**config.mk**
```make
export PLATFORM = ihp-sg13g2
export DESIGN_NAME = dcache_ctrl_flat
export DESIGN_NICKNAME = d
export VERILOG_FILES = /design/src/rtl/dcache_ctrl_if.sv /design/src/rtl/dcache_ctrl.sv /design/src/flat_wrapper.sv
export SDC_FILE = /design/constraint.sdc
export NUM_CORES = 1
export LEC_CHECK = 0
export BUFFER_PORTS_ARGS = -buffer_cell sg13g2_buf_4
export CAP_MARGIN = 10
export CORE_UTILIZATION = 55
export CTS_CLUSTER_DIAMETER = 120
export CTS_CLUSTER_SIZE = 8
export DETAILED_ROUTE_END_ITERATION = 6
export PLACE_DENSITY = 0.75
export SLEW_MARGIN = 20
export SYNTH_ARGS = -nofsm -noshare
export SYNTH_HDL_FRONTEND = slang
export SYNTH_SLANG_ARGS = --single-unit
```
**constraint.sdc**
```tcl
create_clock -name CLK -period 6.2 [get_ports CLK]
set_input_delay 0.31 -clock CLK [delete_from_list [all_inputs] [get_ports CLK]]
set_output_delay 0.31 -clock CLK [all_outputs]
set_load 0.02 [all_outputs]
```
**src/rtl/dcache_ctrl_if.sv**
```systemverilog
// Word-wide request/acknowledge memory port between the data cache and
// the memory system. The cache is the master; memory is the slave.
interface dcache_ctrl_if;
  logic        MEM_REQ;
  logic        MEM_WE;
  logic [31:0] MEM_ADDR;
  logic [31:0] MEM_WDATA;
  logic [31:0] MEM_RDATA;
  logic        MEM_ACK;

  modport master (
    output MEM_REQ, MEM_WE, MEM_ADDR, MEM_WDATA,
    input  MEM_RDATA, MEM_ACK
  );

  modport slave (
    input  MEM_REQ, MEM_WE, MEM_ADDR, MEM_WDATA,
    output MEM_RDATA, MEM_ACK
  );
endinterface

```
**src/rtl/dcache_ctrl.sv**
```systemverilog
// Direct-mapped, write-through, no-write-allocate data cache with its
// refill/write controller. Loads hit with zero stall; misses refill a
// 4-word line one word at a time; every store is written through to memory.
module dcache_ctrl #(
  parameter int LINES = 8
) (
  input  logic          CLK,
  input  logic          RST,
  input  logic          MemLD,
  input  logic          MemWE,
  input  logic [31:0]   ADDR,
  input  logic [31:0]   WDATA,
  output logic [31:0]   RDATA,
  output logic          stall,
  dcache_ctrl_if.master mem
);

  localparam int IW = $clog2(LINES);
  localparam int TW = 28 - IW;

  typedef enum logic [1:0] {IDLE, FILL, WRITE, DONE} state_t;

  state_t        state;
  logic [1:0]    cnt;
  logic [LINES-1:0] valid;
  logic [TW-1:0] tag_mem  [LINES];
  logic [31:0]   data_mem [LINES][4];

  logic [1:0]    offset;
  logic [IW-1:0] index;
  logic [TW-1:0] tag;
  logic          hit;
  logic          unused_addr;

  assign offset      = ADDR[3:2];
  assign index       = ADDR[3+IW:4];
  assign tag         = ADDR[31:4+IW];
  assign hit         = valid[index] && (tag_mem[index] == tag);
  // Byte offset within a word is meaningless for word-only accesses.
  assign unused_addr = ^ADDR[1:0];

  // Load data straight from the array; forced to zero while in reset.
  assign RDATA = RST ? 32'd0 : data_mem[index][offset];

  // Controller state, word counter and valid bits.
  // NOTE: sequential state uses non-blocking assignments so every register
  // samples pre-edge values regardless of statement order.
  always_ff @(posedge CLK) begin
    if (RST) begin
      state <= IDLE;
      cnt   <= 2'd0;
      valid <= '0;
    end else begin
      case (state)
        IDLE: begin
          if (MemWE) begin
            state <= WRITE;
          end else if (MemLD && !hit) begin
            state        <= FILL;
            cnt          <= 2'd0;
            valid[index] <= 1'b0;
          end
        end
        FILL: begin
          if (mem.MEM_ACK) begin
            cnt <= cnt + 2'd1;
            if (cnt == 2'd3) begin
              valid[index] <= 1'b1;
              state        <= IDLE;
            end
          end
        end
        WRITE: begin
          if (mem.MEM_ACK) state <= DONE;
        end
        DONE: state <= IDLE;
        default: state <= IDLE;
      endcase
    end
  end

  // Tag and data arrays: store-hit update and line refill.
  // NOTE: the arrays carry no reset; the valid bits alone decide whether
  // their contents mean anything, and resetting RAMs defeats RAM inference.
  always_ff @(posedge CLK) begin
    if (!RST) begin
      if (state == IDLE && MemWE && hit) begin
        data_mem[index][offset] <= WDATA;
      end
      if (state == FILL && mem.MEM_ACK) begin
        data_mem[index][cnt] <= mem.MEM_RDATA;
        if (cnt == 2'd3) tag_mem[index] <= tag;
      end
    end
  end

  // Stall and memory-port outputs decoded from state; all idle in reset.
  // NOTE: every output gets a default first so no path infers a latch.
  always_comb begin
    stall         = 1'b0;
    mem.MEM_REQ   = 1'b0;
    mem.MEM_WE    = 1'b0;
    mem.MEM_ADDR  = 32'd0;
    mem.MEM_WDATA = 32'd0;
    if (!RST) begin
      case (state)
        IDLE: stall = MemWE || (MemLD && !hit);
        FILL: begin
          stall        = 1'b1;
          mem.MEM_REQ  = 1'b1;
          mem.MEM_ADDR = {ADDR[31:4], cnt, 2'b00};
        end
        WRITE: begin
          stall         = 1'b1;
          mem.MEM_REQ   = 1'b1;
          mem.MEM_WE    = 1'b1;
          mem.MEM_ADDR  = {ADDR[31:2], 2'b00};
          mem.MEM_WDATA = WDATA;
        end
        default: stall = 1'b0;
      endcase
    end
  end

endmodule

```
**src/flat_wrapper.sv**
```systemverilog
// flat-port wrapper written by rule: the top's interface ports become plain ports
module dcache_ctrl_flat 
#(
  parameter int LINES = 8
)
  (CLK, RST, MemLD, MemWE, ADDR, WDATA, RDATA, stall, mem_MEM_REQ, mem_MEM_WE, mem_MEM_ADDR, mem_MEM_WDATA, mem_MEM_RDATA, mem_MEM_ACK);
  dcache_ctrl_if mem_i ();
  input  logic CLK;
  input  logic RST;
  input  logic MemLD;
  input  logic MemWE;
  input  logic [31:0] ADDR;
  input  logic [31:0] WDATA;
  output logic [31:0] RDATA;
  output logic stall;
  output wire logic [$bits(mem_i.MEM_REQ)-1:0] mem_MEM_REQ;
  output wire logic [$bits(mem_i.MEM_WE)-1:0] mem_MEM_WE;
  output wire logic [$bits(mem_i.MEM_ADDR)-1:0] mem_MEM_ADDR;
  output wire logic [$bits(mem_i.MEM_WDATA)-1:0] mem_MEM_WDATA;
  input wire logic [$bits(mem_i.MEM_RDATA)-1:0] mem_MEM_RDATA;
  input wire logic [$bits(mem_i.MEM_ACK)-1:0] mem_MEM_ACK;
  assign mem_MEM_REQ = mem_i.MEM_REQ;
  assign mem_MEM_WE = mem_i.MEM_WE;
  assign mem_MEM_ADDR = mem_i.MEM_ADDR;
  assign mem_MEM_WDATA = mem_i.MEM_WDATA;
  assign mem_i.MEM_RDATA = mem_MEM_RDATA;
  assign mem_i.MEM_ACK = mem_MEM_ACK;
  dcache_ctrl #(.LINES(LINES)) u_core (.CLK(CLK), .RST(RST), .MemLD(MemLD), .MemWE(MemWE), .ADDR(ADDR), .WDATA(WDATA), .RDATA(RDATA), .stall(stall), .mem(mem_i));
endmodule
```
==> impl_metrics.yaml, run 1 <==
min_path:
  holdCritPathClass: "primary input to flop"
synth:
  ys_seq_area_share_pct: 55.7
  synth_top_area_cell: "dfrbpq_1"
  synthCells: 4333
  yosys_warnings: 1
  ys_top_cells_by_area: "dfrbpq_1 (56%), mux2_1 (24%), a22oi_1 (4.7%), buf_16 (4.2%), buf_1 (2.2%)"
  ys_ff_latch: 1236
  synth_top_cell_area_share_pct: 55.7
  synth_cell_type_count: 38
  syn-cell-area_um2: 109000
  postSynthAreaPerCell_um2: 25.1
worst_setup_path:
  cp_slowest_cell: "o21ai_1"
  critPathKind: "primary input to flop"
  worstPathArrival_ns: 4.28
  start_kind: "primary input"
  cpMostUsedCell: "buf_2"
  slowest_delay_ns: 0.58
  worst-path-max-fanout: 8
  critPathRequiredTime_ns: 6.50
  crit_buf_inv: 7
  end_kind: "flop"
  cp_top_family: "buffers and inverters"
  path_cells: "buf_4 > buf_2 > buf_2 > buf_1 > buf_1 > nand3b_1 > o21ai_1 > a21oi_1 > xnor2_1 > nor4_2 > nand4_1 > o21ai_1 > nand2_2 > buf_2 > buf_2 > mux2_1"
timing:
  drv_fanout: 1
  period_share_pct: 64.2
  layout_min_cycle_time_ns: 3.98
  fmax_mhz: 251
  rsz0062_at_grt: "no"
  worst_slack_ns: 2.22
  hold_viol: 0
  slew_viol_final: 0
  worst_pin_slew_ns: 1.01
  tns_ns: 0
  maxSlewHeadroom_pct: 59.9
  finalSetupViolCount: 0
  finClkSkew_ns: 0.00975
floorplanning:
  die_w_um: 480
  initial_core_util_pct: 55.4
  die_h_um: 480
  core.rowCount: 117
  io_pins: 200
  dieArea_um2: 230000
  coreArea_um2: 196000
  tap_cells: 0
place:
  dp_hpwl_um: 171000
  port_buffers: 195
  placed_cells: 5656
  dp_slack_ns: 1.85
  gp_congestion: 0.486
power:
  comb_power_share_pct: 4.2
  power_uw: 19600
  peakVddDrop_mv: 4.23
  p_leak_uw: 5.43
  power.density_nw_per_um2: 157
  p_switching_uw: 3070
  intPower_uw: 16500
  seq_power_share_pct: 57.8
  pwr-share-clk_pct: 38.0
  swShare_pct: 15.7
route:
  wirelength_um: 234000
  drc: 0
  first_iter_violations: 2506
  vias: 38456
  first_pass_iters: 5
  wl_metal2_um: 119000
  via_per_inst: 6.55
  ant_nets: 0
  wl_per_cell_um: 39.8
  routed-wl-metal4_um: 9460
  wl_metal3_um: 105000
clocking:
  cts_sinks: 1236
  cts_tree: "built"
  cts_max_level: 5
  clk_pin_slew_ns: 0.02
  clock_path_buffers: 4
  cts_setup_buffers: 0
  clk_latency_ns: 0.42
  cts_root_buf: "buf_16"
  cts_resized: 0
  numCtsBuffers: 205
layout:
  finalNetCount: 5968
  fill_cells: 8801
  instances_no_fill: 5873
  num_antenna_cells: 0
  layout-drive-gt1-share_pct: 8.00
  syn2layout_area_growth_pct: 14.5
  regArea_um2: 60600
  multi_input_area_um2: 39000
global_route:
  grt_overflow: 0
  antenna_found_initial: 1
  grt_pass1_vias: 39888
  grt_pass1_wl_um: 336000
  grt_max_degree: 17
  gr-usage-all-layers_pct: 12.9
run_status:
  violations: "max-fanout violations"
  status: "finished, violations left"
run:
  drv_cap: 0
through the flow:
stage | util, % | hold WS (ns) | instance area [µm²]
3_3_place_gp | 58.5 | 0.272 | 115000
6_report | 63.4 | 0.210 | 124000
4_1_cts | 63.4 | 0.0993 | 124000
2_1_floorplan | - | 0.263 | 118000
3_5_place_dp | 58.5 | 0.286 | 115000
5_1_grt | 63.4 | 0.118 | 124000
path summary, 6_finish.rpt:
| check | startpoint | to | slack [ns] | cells after the start |
|---|---|---|---|---|
| max | ADDR[5] | u_core.data_mem[5][39]$_DFFE_PP_ | 2.22 | 16 |
| min | MemLD | u_core.cnt[1]$_SDFFE_PP0P_ | 0.21 | 4 |
| min reg2reg | u_core.tag_mem[4][8]$_DFFE_PP_ | u_core.tag_mem[4][8]$_DFFE_PP_ | 0.29 | 2 |
| max reg2reg | u_core.tag_mem[2][21]$_DFFE_PP_ | u_core.data_mem[5][39]$_DFFE_PP_ | 2.96 | 11 |
what timing repair did:
item                                   4_1_cts  5_1_grt
setup endpoints to repair                    0        0
endpoints found under the hold margin        4        0
hold buffers                                 4        0
routing by layer:
layer,global-route usage (%),vias to the layer above,share of wire [%]
Metal5,0.0148,-,0.058
Metal4,0.438,18,4.0
Metal3,20.9,1193,45
Metal2,31.0,18483,51
Metal1,-,18762,-
worst min-delay path: stages:
cell	delay [ns]
buf_4	0.06
nand3b_1	0.04
o21ai_1	0.08
nor2_1	0.07
sequential cells by signal (all words and copies together), names as in the netlist:
name             flops
u_core.state         2
u_core.tag_mem     200
u_core.data_mem   1024
u_core.valid         8
u_core.cnt           2
synthesized netlist by cell type, drive strengths merged:
cell	count
a21o	6
mux4	57
and2	91
nor2b	56
or4	2
dfrbpq	1236
xnor2	18
or3	1
nand3	20
buf	553
and3	4
o21ai	42
nor3	17
mux2	1439
inv	24
nand2b	14
nand4	111
tielo	1
nand2	63
nor2	28
nand3b	8
or2	2
a22oi	468
a21oi	20
nor4	3
a221oi	38
and4	5
tiehi	1
xor2	5
placed cells by master, fill, tap and decap left out, types with 17 or more instances in the layout:
cell type  count
tiehi       1236
nand2_2       32
buf_2         19
buf_1        421
nand4_1      111
inv_1         24
dfrbpq_1    1236
a21oi_1       20
nand2_1       31
o21ai_1       42
mux2_1      1439
and2_1        91
nor2_1        26
nand3_1       20
a22oi_1      468
nor3_1        17
xnor2_1       18
a221oi_1      38
mux4_1        57
nor2b_1       54
buf_4        200
buf_16       210
power groups by stage:
stage / logic (µW) / registers, µW / clock network (µW)
final: 821 / 11300 / 7440
after global routing: 889 / 11300 / 7700
after CTS: 801 / 11300 / 7420
after detailed placement: 792 / 11400 / 0
after global placement: 782 / 11400 / 0
after floorplan: 571 / 11400 / 0
cell type report:
type                    count  area share (%)
multi-input cells        2518            31.4
clock inverters             1         0.00437
inverters                  24           0.106
repair buffers            644            4.98
clock buffers             212            7.69
tie cells                1238            7.22
flip-flops and latches   1236            48.6
logic make-up after synthesis:
group / synth area share, %
buf+inv: 8.39
compound gates: 5.77
flops: 55.7
simple gates: 3.80
xor+xnor: 0.307
other cells: 0.0134
mux: 26.0
No activity file was read; power rests on OpenSTA's default activity.
==> run 2: changes to the inputs <==
--- a/config.mk
+++ b/config.mk
@@ -11,7 +11,7 @@
 export CTS_CLUSTER_DIAMETER = 120
 export CTS_CLUSTER_SIZE = 8
 export DETAILED_ROUTE_END_ITERATION = 6
-export PLACE_DENSITY = 0.75
+export PLACE_DENSITY = 0.78
 export SLEW_MARGIN = 20
 export SYNTH_ARGS = -nofsm -noshare
 export SYNTH_HDL_FRONTEND = slang
==> constraint.sdc (replaced) <==
create_clock -name CLK -period 3.3 [get_ports CLK]
set_input_delay 0.165 -clock CLK [delete_from_list [all_inputs] [get_ports CLK]]
set_output_delay 0.165 -clock CLK [all_outputs]
set_load 0.02 [all_outputs]
==> run 2 against run 1 <==
First-iteration DRC count grew 4.9%. Clock power grew 85%. Critical path depth shrank 3. Largest cell class unchanged. Via count grew 1.7%. The run still ends with max-fanout violations unresolved. Sequential share of layout area shrank 0.59 points. Register-to-register slack lost 2.3 ns. Routed wire length grew 1.5%. Non-clock buffer count grew 104. Count of clock-buffer cells in the layout shrank 3. Utilization grew 0.77 points. Hold slack lost 0.097 ns. Highest routed layer unchanged. Sequential power grew 88%.
==> impl_metrics.yaml, run 2 (same netlist as run 1, synthesis figures left out) <==
run_status:
  status: "finished, violations left"
  violations: "max-fanout violations"
global_route:
  use_metal2_pct: 31.1
  grt_overflow: 0
  grt_pass1_wl_um: 341000
  busiest_layer: "Metal2"
  grt_max_degree: 17
  grt_pass1_vias: 40376
  antenna_found_initial: 0
  grt_util_metal4_pct: 0.366
  grtUsagemetal3_pct: 21.5
  gr-usage-all-layers_pct: 13.0
clocking:
  clk_pin_slew_ns: 0.02
  cts_setup_buffers: 0
  numCtsBuffers: 204
  clock_path_buffers: 4
  cts_sinks: 1236
  cts_tree: "built"
  cts_max_level: 5
  cts_resized: 0
  clk_latency_ns: 0.42
  cts_root_buf: "buf_16"
layout:
  most-common-layout-cells: "mux2_1 (1439), dfrbpq_1 (1236), tiehi (1236)"
  finalNetCount: 6071
  fin_util_pct: 64.2
  final_common_cell: "mux2_1"
  largest_register: "u_core.data_mem"
  largest_register_ffs: 1024
  top_regs: "u_core.data_mem: 1024 flops, u_core.tag_mem: 200 flops, u_core.valid: 8 flops"
  syn2layout_area_growth_pct: 15.9
  num_antenna_cells: 0
  layout-drive-gt1-share_pct: 10.3
place:
  dp_slack_ns: 0.0866
  gp_congestion: 0.488
  port_buffers: 195
  dp_hpwl_um: 176000
timing:
  finClkSkew_ns: 0.00998
  worst_slack_ns: 0.242
  tns_ns: 0
  worst_pin_slew_ns: 0.602
  rsz0062_at_grt: "no"
  layout_min_cycle_time_ns: 3.06
  hold_viol: 0
  period_share_pct: 92.7
  fmax_mhz: 327
  hold_ws_ns: 0.113
  finalSetupViolCount: 0
  drv_fanout: 1
  maxSlewHeadroom_pct: 76.0
  slew_viol_final: 0
worst_setup_path:
  critPathRequiredTime_ns: 3.13
  start_kind: "primary input"
  path_cells: "buf_4 > buf_1 > nor2_2 > and2_1 > buf_1 > buf_1 > buf_1 > buf_1 > a22oi_1 > nand4_1 > mux4_1 > nor2b_1 > buf_4"
  slowest_delay_ns: 0.37
  end_kind: "primary output"
  cpMostUsedCell: "buf_1"
  worstPathArrival_ns: 2.89
  worst-path-max-fanout: 8
  cp_slowest_cell: "and2_1"
  critPathKind: "primary input to primary output"
floorplanning:
  die_h_um: 480
  tap_cells: 0
  die_w_um: 480
  core.rowCount: 117
  coreArea_um2: 196000
  dieArea_um2: 230000
  io_pins: 200
  initial_core_util_pct: 55.4
min_path:
  holdCritPathClass: "primary input to flop"
route:
  via_per_inst: 6.54
  first_pass_iters: 6
  ant_nets: 0
  wirelength_um: 237000
  vias: 39102
  wl_per_cell_um: 39.7
  drc: 0
  first_iter_violations: 2629
power:
  power.density_nw_per_um2: 291
  p_leak_uw: 5.37
  peakVddDrop_mv: 8.45
run:
  drv_cap: 0
==> run 2: per-layer routing <==
metal	part of all wire, %	routed length, µm	vias up
Metal1	-	-	18957
Metal2	50	120000	18877
Metal3	45	107000	1233
Metal4	4.2	9940	35
Metal5	0.11	264	-
==> run 2: what timing repair did <==
action	CTS	global route
hold endpoints to repair	12	0
hold buffers	8	0
setup endpoints to repair	0	0
==> run 2: where the power goes <==
part | internal (µW) | total [µW] | switching (µW)
Combinational | 654 | 1570 | 913
Clock | 9220 | 13800 | 4580
Sequential | 21100 | 21300 | 205
Total | 30900 | 36600 | 5700
==> run 2: path summary, 6_finish.rpt <==
path	slack (ns)	cells after the start	to	startpoint
setup / recovery	0.24	13	RDATA[6]	ADDR[5]
hold / removal	0.11	3	u_core.tag_mem[6][16]$_DFFE_PP_	ADDR[23]
setup reg to reg	0.67	11	u_core.data_mem[0][89]$_DFFE_PP_	u_core.tag_mem[4][21]$_DFFE_PP_
hold reg to reg	0.29	2	u_core.tag_mem[2][8]$_DFFE_PP_	u_core.tag_mem[2][8]$_DFFE_PP_
==> run 2: worst max-delay path, delay by kind of cell <==
kind,cells,cell delay (ns)
compound gates,1,0.10
mux,1,0.26
simple gates,4,0.87
buf+inv,7,1.48
==> run 2: cell type report <==
cell class / instances / area, µm²
clock buffers: 209 / 9480
flip-flops and latches: 1236 / 60600
multi-input cells: 2518 / 39000
repair buffers: 748 / 7800
fillers: 8657 / 70400
inverters: 24 / 132
clock inverters: 3 / 18.1
tie cells: 1238 / 8980
==> run 2: per-stage QoR <==
step | std cells | cell area [µm²] | power (µW)
floorplan | 5569 | 118000 | 22400
global placement | 5756 | 116000 | 22900
detailed placement | 5756 | 116000 | 22900
CTS | 5976 | 126000 | 36600
global route | 5976 | 126000 | 37300
finish | 5976 | 126000 | 36600
==> run 3: changes to the inputs <==
--- a/config.mk
+++ b/config.mk
@@ -7,12 +7,10 @@
 export LEC_CHECK = 0
 export BUFFER_PORTS_ARGS = -buffer_cell sg13g2_buf_4
 export CAP_MARGIN = 10
-export CORE_UTILIZATION = 55
+export CORE_UTILIZATION = 35
 export CTS_CLUSTER_DIAMETER = 120
 export CTS_CLUSTER_SIZE = 8
 export DETAILED_ROUTE_END_ITERATION = 6
-export PLACE_DENSITY = 0.78
-export SLEW_MARGIN = 20
 export SYNTH_ARGS = -nofsm -noshare
 export SYNTH_HDL_FRONTEND = slang
 export SYNTH_SLANG_ARGS = --single-unit
==> run 3 against run 2 <==
The flow still finishes with violations (max-fanout violations). Sequential cell count unchanged. Sequential power about the same. Clock power hardly changed. Die area up 53%. Utilization is 23 points lower. Power up 0.98%. Register-to-register slack better by 0.02 ns. Global-route usage fell by 4.1 points. Sequential share of layout area is 0.64 points lower. Combinational power rose by 4%. Cell area grew 1.4%. Critical endpoint is now RDATA[2].
==> impl_metrics.yaml, run 3 (same netlist as run 1, synthesis figures left out) <==
run_status:
  status: "finished, violations left"
  violations: "max-fanout violations"
global_route:
  grt_pass1_wl_um: 351000
  grt_max_degree: 17
  grt_pass1_vias: 40817
  grt_overflow: 0
  gr-usage-all-layers_pct: 8.90
  antenna_found_initial: 2
layout:
  fill_cells: 17877
  final_common_cell: "mux2_1"
  finalNetCount: 6125
  layout-drive-gt1-share_pct: 11.6
  syn2layout_area_growth_pct: 17.5
  most-common-layout-cells: "mux2_1 (1439), dfrbpq_1 (1236), tiehi (1236)"
  largest_register_ffs: 1024
  largest_register: "u_core.data_mem"
  num_antenna_cells: 0
  top_regs: "u_core.data_mem: 1024 flops, u_core.tag_mem: 200 flops, u_core.valid: 8 flops"
  fin_util_pct: 41.3
worst_setup_path:
  end_kind: "primary output"
  crit_cells: 12
  cp-endpoint: "RDATA[2]"
  r2r_end: "u_core.data_mem[1][28]$_DFFE_PP_"
  r2r_slack_ns: 0.69
  cpMostUsedCell: "buf_1"
  worstPathArrival_ns: 2.81
  ff2ff_path_depth: 11
  r2r_start: "u_core.tag_mem[2][23]$_DFFE_PP_"
  slowest_delay_ns: 0.33
  cp_top_family: "buffers and inverters"
  critPathRequiredTime_ns: 3.13
  start_kind: "primary input"
  worstSetupStartpoint: "ADDR[6]"
  critPathKind: "primary input to primary output"
  cp_slowest_cell: "buf_2"
  crit_buf_inv: 6
  worst-path-max-fanout: 8
  path_cells: "buf_4 > buf_1 > nor2b_1 > nor2b_2 > buf_2 > buf_1 > buf_1 > a22oi_1 > nand4_1 > mux4_1 > nor2b_1 > buf_4"
clocking:
  clk_pin_slew_ns: 0.02
  clk_latency_ns: 0.44
  cts_max_level: 5
  cts_sinks: 1236
  cts_tree: "built"
  numCtsBuffers: 206
  clock_path_buffers: 4
  cts_root_buf: "buf_16"
timing:
  period_share_pct: 90.1
  worst_pin_slew_ns: 0.653
  tns_ns: 0
  rsz0062_at_grt: "no"
  drv_fanout: 1
  maxSlewHeadroom_pct: 74.0
  fmax_mhz: 336
  hold_viol: 0
  slew_viol_final: 0
  finalSetupViolCount: 0
  finClkSkew_ns: 0.0161
  layout_min_cycle_time_ns: 2.97
run:
  drv_cap: 0
route:
  first_pass_iters: 5
  wirelength_um: 248000
  first_iter_violations: 2102
  via_per_inst: 6.36
  ant_nets: 0
  wl_per_cell_um: 41.1
  vias: 38355
  drc: 0
power:
  p_leak_uw: 12.3
  power.density_nw_per_um2: 290
  peakVddDrop_mv: 7.18
floorplanning:
  io_pins: 200
  tap_cells: 0
  dieArea_um2: 351000
  coreArea_um2: 309000
  die_w_um: 592
  core.rowCount: 147
  initial_core_util_pct: 35.1
  die_h_um: 592
place:
  gp_congestion: 0.472
  port_buffers: 195
  dp_hpwl_um: 187000
min_path:
  holdCritPathClass: "primary input to flop"
  hold-path-cell-count: 3
run 3: cell count changes in the layout (fill, tap and decap cells not counted):
cell           change
buf_2              -1
buf_1             -46
buf_16             +4
dlygate4sd3_1     +22
buf_4             +33
inv_1              -2
inv_2              +1
buf_8             +44
run 3: routing by layer:
layer,GRT usage (%),vias up,wire length [µm]
Metal1,-,19077,-
Metal2,20.9,18530,127000
Metal3,14.8,739,113000
Metal4,0.374,9,7600
Metal5,0.0134,-,161
run 3: worst min path at each step:
| stage | slack (ns) | startpoint | end |
|---|---|---|---|
| 2_1_floorplan | 0.26 | u_core.tag_mem[1][8]$_DFFE_PP_ | u_core.tag_mem[1][8]$_DFFE_PP_ |
| 3_3_place_gp | 0.27 | u_core.tag_mem[2][8]$_DFFE_PP_ | u_core.tag_mem[2][8]$_DFFE_PP_ |
| 3_5_place_dp | 0.28 | u_core.tag_mem[4][8]$_DFFE_PP_ | u_core.tag_mem[4][8]$_DFFE_PP_ |
| 4_1_cts | 0.003 | mem_MEM_RDATA[2] | u_core.data_mem[2][2]$_DFFE_PP_ |
| 5_1_grt | 0.003 | ADDR[18] | u_core.tag_mem[4][11]$_DFFE_PP_ |
| 6_report | 0.15 | ADDR[18] | u_core.tag_mem[4][11]$_DFFE_PP_ |
run 3: timing repair:
item | in CTS | in global routing
hold endpoints to repair | 180 | 0
hold buffers | 30 | 0
resized for setup | 1 | 0
setup buffers | 0 | 0
setup endpoints to repair | 1 | 0
run 3: tightest hold or removal path, stage by stage:
cell and delay (ns):
buf_4 0.07, buf_1 0.16, mux2_1 0.15
run 3: final cells by class:
class / count / area (µm²) / area share, %
timing repair buffer: 800 / 9370 / 7.34
clock buffer: 213 / 9620 / 7.53
tie: 1238 / 8980 / 7.04
inverter: 24 / 132 / 0.104
multi-input combinational: 2518 / 39000 / 30.6
sequential: 1236 / 60600 / 47.4
clock inverter: 2 / 14.5 / 0.0114
run 3: power breakdown:
group	total (µW)	switching, µW	internal (µW)
Clock	14100	4750	9350
Sequential	21300	193	21100
Combinational	1630	945	684
run 3: stage by stage:
stage	hold slack, ns	setup slack, ns	total power (µW)	std cells	area (µm²)
final	0.147	0.326	37000	6031	128000
after global routing	0.00304	0.0856	37700	6031	128000
after CTS	0.00260	0.224	37000	6031	128000
after detailed placement	0.279	-0.00343	23000	5786	118000
after global placement	0.274	0.0205	23000	5786	118000
after floorplan	0.263	1.27	22400	5569	118000
